File: src/rtl/sakuya_dac_pkg.sv
// Shared definitions for the DAC path: sequencer state encoding, the
// profile segment record and the width constants the DAC interface uses.
package sakuya_dac_pkg;

  // Step-size width presented to the DAC interface.
  localparam int DAC_DWIDTH = 8;
  // Segment duration width, in DAC frames.
  localparam int SEQ_CWIDTH = 16;
  // Pass counter width.
  localparam int LOOP_W     = 8;

  typedef enum logic [1:0] {
    ST_IDLE,
    ST_ARM,
    ST_RUN,
    ST_DONE
  } seq_state_e;

  typedef struct packed {
    logic [DAC_DWIDTH-1:0] step;
    logic [SEQ_CWIDTH-1:0] len;
  } seg_t;

endpackage

File: src/rtl/chirp_seg_table.sv
// Profile table: NSEG entries of {step, len} in flops.
//   clk/rst_n   : clock, async active-low reset (clears every entry)
//   we/waddr    : write strobe and entry index; wstep/wlen are the data
//   raddr       : asynchronous read index; rstep/rlen are that entry
module chirp_seg_table
  import sakuya_dac_pkg::*;
#(
  parameter int DWIDTH = DAC_DWIDTH,
  parameter int NSEG   = 4,
  parameter int CWIDTH = SEQ_CWIDTH,
  localparam int AW    = $clog2(NSEG)
) (
  input  logic              clk,
  input  logic              rst_n,
  input  logic              we,
  input  logic [AW-1:0]     waddr,
  input  logic [DWIDTH-1:0] wstep,
  input  logic [CWIDTH-1:0] wlen,
  input  logic [AW-1:0]     raddr,
  output logic [DWIDTH-1:0] rstep,
  output logic [CWIDTH-1:0] rlen
);

  logic [NSEG-1:0][DWIDTH-1:0] step_q;
  logic [NSEG-1:0][CWIDTH-1:0] len_q;

  always_ff @(posedge clk or negedge rst_n) begin
    if (!rst_n) begin
      step_q <= '0;
      len_q  <= '0;
    end else if (we) begin
      step_q[waddr] <= wstep;
      len_q[waddr]  <= wlen;
    end
  end

  assign rstep = step_q[raddr];
  assign rlen  = len_q[raddr];

endmodule

File: src/rtl/chirp_seq.sv
// Chirp profile sequencer. Walks the profile table on DAC frame ticks and
// drives the DAC interface step size, giving multi-slope / multi-chirp
// sweeps without CPU involvement.
//   clk/rst_n            : clock, async active-low reset
//   tick                 : one-clk pulse per DAC frame (already synchronised)
//   cfg_we/addr/step/len : table write port, accepted only while not busy
//   cfg_nseg/cfg_loops   : last active entry / pass count (0 = forever),
//                          captured at start
//   start/stop           : begin / abort a sequence (stop wins)
//   stepsize             : step to the DAC (0 when not running)
//   seg_idx/loop_cnt     : current entry / completed passes (saturating)
//   busy/done/cfg_err    : ARM|RUN flag, completion pulse, rejected-write pulse
module chirp_seq
  import sakuya_dac_pkg::*;
#(
  parameter int DWIDTH = DAC_DWIDTH,
  parameter int NSEG   = 4,
  parameter int CWIDTH = SEQ_CWIDTH,
  localparam int AW    = $clog2(NSEG)
) (
  input  logic              clk,
  input  logic              rst_n,
  input  logic              tick,
  input  logic              cfg_we,
  input  logic [AW-1:0]     cfg_addr,
  input  logic [DWIDTH-1:0] cfg_step,
  input  logic [CWIDTH-1:0] cfg_len,
  input  logic [AW-1:0]     cfg_nseg,
  input  logic [7:0]        cfg_loops,
  input  logic              start,
  input  logic              stop,
  output logic [DWIDTH-1:0] stepsize,
  output logic [AW-1:0]     seg_idx,
  output logic [7:0]        loop_cnt,
  output logic              busy,
  output logic              done,
  output logic              cfg_err
);

  seq_state_e        state;
  logic [AW-1:0]     nseg_q;
  logic [7:0]        loops_q;
  logic [CWIDTH-1:0] cnt_q;

  logic              busy_st;
  logic              more_seg;
  logic [AW-1:0]     raddr;
  logic [DWIDTH-1:0] rd_step;
  logic [CWIDTH-1:0] rd_len;
  logic [CWIDTH-1:0] rd_dur;
  logic [7:0]        loop_nxt;

  assign busy_st  = (state == ST_ARM) || (state == ST_RUN);
  assign more_seg = (seg_idx < nseg_q);

  // Single read port always points at the entry that a segment expiry would
  // load next: the following entry mid-pass, entry 0 otherwise (ARM, wrap).
  assign raddr    = (state == ST_RUN && more_seg) ? seg_idx + AW'(1) : '0;
  assign rd_dur   = (rd_len == '0) ? CWIDTH'(1) : rd_len;
  assign loop_nxt = (loop_cnt == 8'hFF) ? 8'hFF : loop_cnt + 8'd1;

  chirp_seg_table #(
    .DWIDTH (DWIDTH),
    .NSEG   (NSEG),
    .CWIDTH (CWIDTH)
  ) u_table (
    .clk   (clk),
    .rst_n (rst_n),
    .we    (cfg_we && !busy_st),
    .waddr (cfg_addr),
    .wstep (cfg_step),
    .wlen  (cfg_len),
    .raddr (raddr),
    .rstep (rd_step),
    .rlen  (rd_len)
  );

  always_ff @(posedge clk or negedge rst_n) begin
    if (!rst_n) begin
      state    <= ST_IDLE;
      nseg_q   <= '0;
      loops_q  <= '0;
      cnt_q    <= '0;
      stepsize <= '0;
      seg_idx  <= '0;
      loop_cnt <= '0;
      busy     <= 1'b0;
      done     <= 1'b0;
      cfg_err  <= 1'b0;
    end else begin
      done    <= 1'b0;
      cfg_err <= cfg_we && busy_st;
      case (state)
        ST_IDLE: begin
          if (start && !stop) begin
            state    <= ST_ARM;
            busy     <= 1'b1;
            nseg_q   <= cfg_nseg;
            loops_q  <= cfg_loops;
            seg_idx  <= '0;
            loop_cnt <= '0;
          end
        end
        ST_ARM: begin
          if (stop) begin
            state    <= ST_IDLE;
            busy     <= 1'b0;
            stepsize <= '0;
          end else if (tick) begin
            state    <= ST_RUN;
            stepsize <= rd_step;
            cnt_q    <= rd_dur;
          end
        end
        ST_RUN: begin
          // stop is checked first so it pre-empts a coincident tick.
          if (stop) begin
            state    <= ST_IDLE;
            busy     <= 1'b0;
            stepsize <= '0;
          end else if (tick) begin
            if (cnt_q > CWIDTH'(1)) begin
              cnt_q <= cnt_q - CWIDTH'(1);
            end else if (more_seg) begin
              seg_idx  <= seg_idx + AW'(1);
              stepsize <= rd_step;
              cnt_q    <= rd_dur;
            end else begin
              loop_cnt <= loop_nxt;
              if (loops_q != 8'd0 && loop_nxt == loops_q) begin
                state    <= ST_DONE;
                done     <= 1'b1;
                busy     <= 1'b0;
                stepsize <= '0;
              end else begin
                seg_idx  <= '0;
                stepsize <= rd_step;
                cnt_q    <= rd_dur;
              end
            end
          end
        end
        ST_DONE: begin
          state <= ST_IDLE;
        end
        default: begin
          state <= ST_IDLE;
        end
      endcase
    end
  end

endmodule

File: config.mk
export PLATFORM = asap7
export DESIGN_NAME = chirp_seq
export DESIGN_NICKNAME = d
export VERILOG_FILES = /design/src/rtl/sakuya_dac_pkg.sv /design/src/rtl/chirp_seg_table.sv /design/src/rtl/chirp_seq.sv
export SDC_FILE = /design/constraint.sdc
export NUM_CORES = 1
export LEC_CHECK = 0
export BUFFER_PORTS_ARGS = -buffer_cell BUFx4_ASAP7_75t_R
export CORE_MARGIN = 1.5
export CORE_UTILIZATION = 66
export CORNER = TC
export DETAILED_ROUTE_END_ITERATION = 7
export PLACE_DENSITY = 0.95
export SYNTH_ARGS = -nofsm -noshare
export SYNTH_HDL_FRONTEND = slang
export SYNTH_SLANG_ARGS = --single-unit
File: constraint.sdc
# times in ps, capacitances in fF
create_clock -name clk -period 1170 [get_ports clk]
set_clock_uncertainty 5 [all_clocks]
set_input_delay 117 -clock clk [delete_from_list [all_inputs] [get_ports clk]]
set_output_delay 117 -clock clk [all_outputs]
set_load 10 [all_outputs]
==> results by group, run 1 <==
Power
  – P_leak: 89.9 nW
  – Post-route total power: 0.714 mW
  – Pwr dens: 5400 mW/mm2
  – VDD IR max: 0.00167 V

Routing
  – DR WL M4: 302 um
  – WL per Instance: 2.04 um
  – Vias per cell: 7.46
  – Antenna-violating nets left: 0
  – Via count: 8141
  – DRC: 0
  – DRT Wirelength: 2230 um
  – DR WL M3: 1130 um
  – M2 wire length: 731 um
  – Initial DRC count: 228
  – Drt pass-1 iters: 4

Setup path
  – Crit Path Category: flip-flop to flip-flop
  – Worst path bufs/invs: 1
  – Data arrival, critical path: 595 ps
  – Critical path's slowest cell: DFFASRHQNx1
  – Top Family by Delay on Critical Path: simple AND/OR/NAND/NOR gates
  – Worst path required time: 1231 ps
  – Reg2reg start: loop_cnt[0]
  – Critical path origin: loop_cnt[0]
  – Setup crit end: cnt_q[0]
  – Reg2reg end: cnt_q[0]
  – Crit Path Max Fanout: 32
  – Startpoint Class: flip-flop
  – Worst path depth: 10
  – Reg2Reg Depth: 10
  – Setup crit end kind: flip-flop
  – R2R setup slack: 636 ps
  – CP peak stage delay: 99 ps
  – Crit path cell chain: OR5x1 -> NOR2x1 -> OA211x2 -> OR3x1 -> AND4x1 -> AND3x2 -> AOI21x1 -> BUFx3 -> NAND2x2 -> OA21x2

Placed design
  – Global placement routability congestion: 0.582
  – Port bufs: 62
  – DPL Wire Length: 1470 um

Clock tree
  – CTS sink count: 145
  – Skew-Pair Late Insertion Delay: 87 ps
  – Cts bufs inserted: 17
  – Post_cts resized: 0
  – Clock Tree Buf Depth: 2
  – Hold_buf cts: 0
  – Reg clk slew, reported paths: 16 ps
  – CTS root buf: BUFx4
  – CTS tree: built
  – Post-CTS setup buffers: 0
  – H-Tree Depth: 4

Status
  – Outcome: completed

STA
  – Final setup fails: 0
  – Slew headroom: 2.67%
  – Actual slew at the worst max-slew pin: 311 ps
  – Fin crit period: 534 ps
  – Period utilization: 45.7%
  – Total negative setup slack: 0 ps
  – Max Freq: 1870 MHz
  – RSZ-0062 raised after global routing: no
  – Hold Vio Cnt, Final: 0
  – Final Max Tran Viols: 0

Synth
  – Top cell type's share of synthesized area: 48.1%
  – Synth area leader: DFFASRHQNx1
  – #FFs+latches synth: 145
  – Post-synth cell types: 33
  – Cells after synthesis: 802
  – Largest cells by area after synthesis: DFFASRHQNx1, AO21x1, NOR2x1
  – Sequential share of the synthesized area: 48.1%
  – Synthesized area per cell: 0.143 um2
  – Syn. warnings: 1
  – Mapped Area: 114 um2

Global route
  – Global-route wire length before repair: 3610 um
  – Grt ovf: 0
  – Vias in the first global route: 7454
  – Gr usage total: 10.4%
  – Largest net degree at the start of global routing: 81

Cells and area
  – FF/Latch Area: 55.0 um2
  – Area growth from synthesis to layout: 15.6%
  – Filler cell count: 752
  – Nets: 1026
  – Ant diodes: 0
  – Multi-input logic area: 53.2 um2
  – Layout cell share with drive strength beyond 1: 23.6%

Min path
  – HP Class: primary input to async pin

Floorplanning
  – Die Area: 261 um2
  – Initial core utilization: 67.3%
  – Die width: 16.2 um
  – Num ports: 63
  – Core outline area: 170 um2
  – Row count: 48
  – Die Y: 16.2 um

Job
  – Max Cap Violations: 0
-- synthesized netlist by cell type (all sizes together) --
cell type	instances
AOI21	13
AND4	7
OA22	1
OR3	27
INV	47
OR2	6
AO21	169
NOR2	92
OAI22	17
XNOR2	5
TIEHI	1
NOR3	3
OA21	48
OA211	6
AND2	54
NAND2	41
MAJ	1
OAI21	13
AND3	25
DFFASRHQN	145
BUF	53
OR5	3
OR4	5
XOR2	1
AND5	2
AO32	2
AO22	15
-- layer usage --
metal | part of all wire, % | global-route usage [%] | up-vias
M5 | 3.0 | 2.45 | 2
M1 | - | - | 2956
M3 | 51 | 21.6 | 677
M2 | 33 | 23.6 | 4428
M6 | 0 | 0 | 0
M4 | 14 | 3.17 | 78
M7 | 0 | 0 | -
-- report_power, final --
part | switching [mW] | total (mW) | leakage, nW | internal [mW]
Sequential | 0.0597 | 0.297 | 25.0 | 0.237
Combinational | 0.130 | 0.281 | 57.8 | 0.151
Clock | 0.0636 | 0.136 | 7.06 | 0.0722
Total | 0.253 | 0.714 | 89.9 | 0.460
-- flip-flops by register name, indices dropped and copies added (netlist names), 2 cells and up --
name            cells
u_table.len_q      64
nseg_q              2
loops_q             8
u_table.step_q     32
seg_idx             2
stepsize            8
cnt_q              16
loop_cnt            8
state               2
-- cell type report --
type	count	share of cell area, %
clock buffer	19	2.83
clock inverter	12	1.39
inverter	47	1.56
multi-input combinational	556	40.3
sequential	145	41.6
tap	96	2.12
tie	145	4.80
timing repair buffer	72	5.45
-- metrics by stage --
step                      area (um2)  util, %  cells  setup WS [ps]  hold WS [ps]
after floorplan                  121        -    946            746          50.0
after global placement           127     74.5   1061            656          51.9
after detailed placement         127     74.5   1061            650          52.0
after CTS                        132     77.7   1092            641          52.7
after global routing             132     77.7   1092            624          48.8
final                            132     77.7   1092            636          47.2
-- worst min-delay path by stage --
stage                           start          end  cells past startpoint
after floorplan           stepsize[0]  stepsize[0]                      1
after global placement    stepsize[4]  stepsize[4]                      1
after detailed placement  stepsize[6]  stepsize[6]                      1
after CTS                 stepsize[6]  stepsize[6]                      1
after global routing            rst_n     cnt_q[8]                      1
final                           rst_n     cnt_q[8]                      1
-- cell usage in the layout (no fill, tap or decap), drive strengths merged --
master and instances:
NAND2 41, NOR2 92, BUF 91, TIEHI 145, OR3 27, AND2 54, NOR3 3, OAI22 17
OA22 1, OR4 5, OAI21 13, OR2 6, AND4 7, DFFASRHQN 145, XOR2 1, OA21 48
AND5 2, AO32 2, XNOR2 5, MAJ 1, AOI21 13, OA211 6, AO21 169, INV 56
AND3 25, AO22 15, OR5 3, CKINVDC 3
-- cell families (layout without fill, tap and decap cells) --
group,after synthesis,count (layout),share of synthesized area (%)
xor gates and xnor gates,6,6,0.841
adders and majority gates,1,1,0.115
AOI/OAI and AO/OA,284,284,24.8
other,1,145,0.0382
buffers and inverters,100,150,5.35
DFF,145,145,48.1
and+or+nand+nor,265,265,20.8
Power figures use the tool's default switching activity.
==> run 2, diff against run 1 <==
ABC_AREA = 1   (was not set)
CORE_UTILIZATION = 62   (was 66)
PLACE_DENSITY = 0.91   (was 0.95)
clock period = 526 ps   (was 1170 ps; I/O delays follow)
==> results by group, run 2 <==
Status
  – Outcome: completed

Setup path
  – Reg2reg start: loop_cnt[0]
  – Reg2Reg Depth: 14 (+4)
  – Setup crit end: cnt_q[15]
  – Crit Path Max Fanout: 32 (unchanged)
  – Setup crit end kind: flip-flop
  – Startpoint Class: flip-flop
  – Critical path origin: loop_cnt[0]
  – Data arrival, critical path: 533 ps (-62 ps)
  – Worst path required time: 585 ps (-646 ps)
  – Reg2reg end: cnt_q[15]
  – R2R setup slack: 53 ps (-583 ps)
  – Crit Path Category: flip-flop to flip-flop

Cells and area
  – Final Util: 73.5% (-4.2 points)
  – Largest registers: u_table.len_q: 64 flops, u_table.step_q: 32 flops, cnt_q: 16 flops
  – Most frequent cells in the layout: NOR2x1, DFFASRHQNx1, TIEHIx1, INVx1, AO21x1
  – Ant diodes: 0 (unchanged)
  – Nets: 1232 (+20%)
  – Most common cell after layout, fill and taps aside: NOR2x1
  – Max FFs per register: 64 (unchanged)
  – Layout cell share with drive strength beyond 1: 18.4% (-5.2 points)
  – Final Instance Area: 152 um2 (+15%)
  – Area growth from synthesis to layout: 17.0%
  – Largest reg by FF count: u_table.len_q

Power
  – Part of the power in combinational logic: 47.4% (+8.0 points)
  – Sequential Power Share: 35.7% (-5.9 points)
  – P_leak: 102 nW (+14%)
  – Power Internal: 1.07 mW (+130%)
  – Post-route total power: 1.87 mW (+160%)
  – Pwr dens: 12300 mW/mm2 (+130%)
  – P_sw: 0.799 mW (+220%)
  – Switching Fraction: 42.8% (+7.3 points)
  – Clock share of power: 16.8% (-2.2 points)
  – VDD IR max: 0.00435 V (+160%)

Clock tree
  – Hold_buf cts: 36 (+36)
  – CTS tree: built
  – Cts bufs inserted: 17 (unchanged)
  – H-Tree Depth: 4 (unchanged)
  – Post_cts resized: 0 (unchanged)
  – Post-CTS setup buffers: 0 (unchanged)
  – Clock Tree Buf Depth: 2 (unchanged)
  – CTS sink count: 145 (unchanged)
  – Skew-Pair Late Insertion Delay: 86 ps (about the same)
  – Reg clk slew, reported paths: 19 ps (+3 ps)
  – CTS root buf: BUFx4

Synth
  – Most used DFF post-synth: DFFASRHQNx1
  – Post-synth cell types: 38 (+15%)
  – Sequential share of the synthesized area: 42.3% (-5.8 points)
  – #FFs+latches synth: 145 (unchanged)
  – Synthesized area per cell: 0.135 um2 (-5.1%)
  – Most numerous cell in the Yosys netlist: NOR2x1
  – Cells after synthesis: 961 (+20%)
  – Async SR Flop Fraction: 100% (unchanged)
  – Top cell type's share of synthesized area: 42.3% (-5.8 points)
  – Syn. warnings: 1 (unchanged)
  – Synth area leader: DFFASRHQNx1
  – Largest cells by area after synthesis: DFFASRHQNx1, NOR2x1, AO21x1
  – Post-synth top cells: NOR2x1, DFFASRHQNx1, INVx1
  – Mapped Area: 130 um2 (+14%)

STA
  – Slew headroom: 46.1% (+43 points)
  – Hold slack: 7.51 ps (-39.6 ps)
  – Hold Vio Cnt, Final: 0 (unchanged)
  – Total negative setup slack: 0 ps (unchanged)
  – Fin crit period: 473 ps (-61.0 ps)
  – Final Max Tran Viols: 0 (unchanged)
  – Period utilization: 90.0% (+44 points)
  – Final setup fails: 0 (unchanged)
  – Max Freq: 2110 MHz (+13%)
  – Actual slew at the worst max-slew pin: 173 ps (-139 ps)
  – RSZ-0062 raised after global routing: no

Global route
  – Gr usage total: 10.3% (-0.11 points)
  – Grt ovf: 0 (unchanged)
  – Global-route wire length before repair: 4140 um (+15%)
  – Vias in the first global route: 8628 (+16%)
  – Largest net degree at the start of global routing: 92 (+14%)

Routing
  – Drt pass-1 iters: 4 (unchanged)
  – Via count: 9114 (+12%)
  – Vias per cell: 6.96 (-6.6%)
  – M2 wire length: 834 um (+14%)
  – Antenna-violating nets left: 0 (unchanged)
  – DR WL M3: 1300 um (+15%)
  – Initial DRC count: 164 (-28%)
  – DRC: 0 (unchanged)
  – DRT Wirelength: 2500 um (+12%)
  – WL per Instance: 1.91 um (-6.4%)
  – DR WL M4: 308 um (+2.0%)

Floorplanning
  – Die width: 17.5 um (+8.2%)
  – Die Area: 306 um2 (+17%)
  – Row count: 53 (+10%)
  – Num ports: 63 (unchanged)
  – Core outline area: 207 um2 (+22%)
  – Die Y: 17.5 um (+8.2%)
  – Initial core utilization: 62.8% (-4.4 points)

Placed design
  – DPL Wire Length: 1710 um (+16%)
  – Port bufs: 62 (unchanged)
  – Post-DP Area: 144 um2 (+13%)
  – Global placement routability congestion: 0.598 (+2.8%)

Job
  – Max Cap Violations: 0 (unchanged)

Min path
  – HP Class: primary input to flip-flop
-- run 2: layer usage --
metal  global-route usage, %  up-vias  share of wire [%]
M1                         -     3450                  -
M2                      23.6     4964                 33
M3                      21.7      636                 52
M4                      2.44       64                 12
M5                      2.38        0                2.4
M6                         0        0                  0
M7                         0        -                  0
-- run 2: layout make-up --
type	instances	area, um2
multi-input combinational	641	65.5
sequential	145	55.0
timing repair buffer	116	11.0
tie	145	6.34
clock buffer	19	3.78
clock inverter	13	2.06
tap	106	3.09
fill	952	54.9
inverter	124	5.50
-- run 2: cell families (layout without fill, tap and decap cells) --
| logic type | count (synthesis) | count (layout) | share of synthesized area [%] |
|---|---|---|---|
| AND/OR/NAND/NOR | 349 | 349 | 26.2 |
| AO/OA/AOI/OAI | 281 | 281 | 22.8 |
| buffers and inverters | 174 | 272 | 7.35 |
| flip-flops | 145 | 145 | 42.3 |
| XOR/XNOR | 11 | 11 | 1.36 |
| other | 1 | 145 | 0.0336 |
-- run 2: how the worst min path moves through the flow --
stage | startpoint | endpoint | slack, ps | cells after the start
floorplan | rst_n | busy | 26 | 0
global placement | loop_cnt[6] | loop_cnt[6] | 52 | 1
detailed placement | loop_cnt[6] | loop_cnt[6] | 52 | 1
CTS | rst_n | u_table.step_q[13] | 0.8 | 2
global route | cfg_we | cfg_err | 3 | 3
finish | cfg_step[3] | u_table.step_q[27] | 8 | 3
-- run 2: power groups by stage --
stage | Clock (mW) | Sequential [mW] | Combinational [mW]
finish | 0.314 | 0.667 | 0.885
global route | 0.325 | 0.676 | 0.925
CTS | 0.315 | 0.666 | 0.882
detailed placement | 0 | 0.672 | 0.873
global placement | 0 | 0.670 | 0.859
floorplan | 0 | 0.650 | 0.776
-- run 2: per-stage QoR --
step / instances / worst slack (ps)
2_1_floorplan: 1105 / 91.7
3_3_place_gp: 1240 / 81.1
3_5_place_dp: 1240 / 69.6
4_1_cts: 1308 / 69.9
5_1_grt: 1309 / 38.1
6_report: 1309 / 52.7
-- run 2: worst max-delay path, stage by stage, from the launching register on --
cell,delay (ps)
DFFASRHQNx1,89
NOR2x2,38
NAND2x2,35
NOR2x2,28
NAND2x2,39
NAND2x2,19
XOR2x2,31
NAND2x1,14
NOR2x1,15
NAND3x1,22
OAI21x1,15
BUFx6f,32
INVx1,24
NAND2x1,13
NAND2x1,11
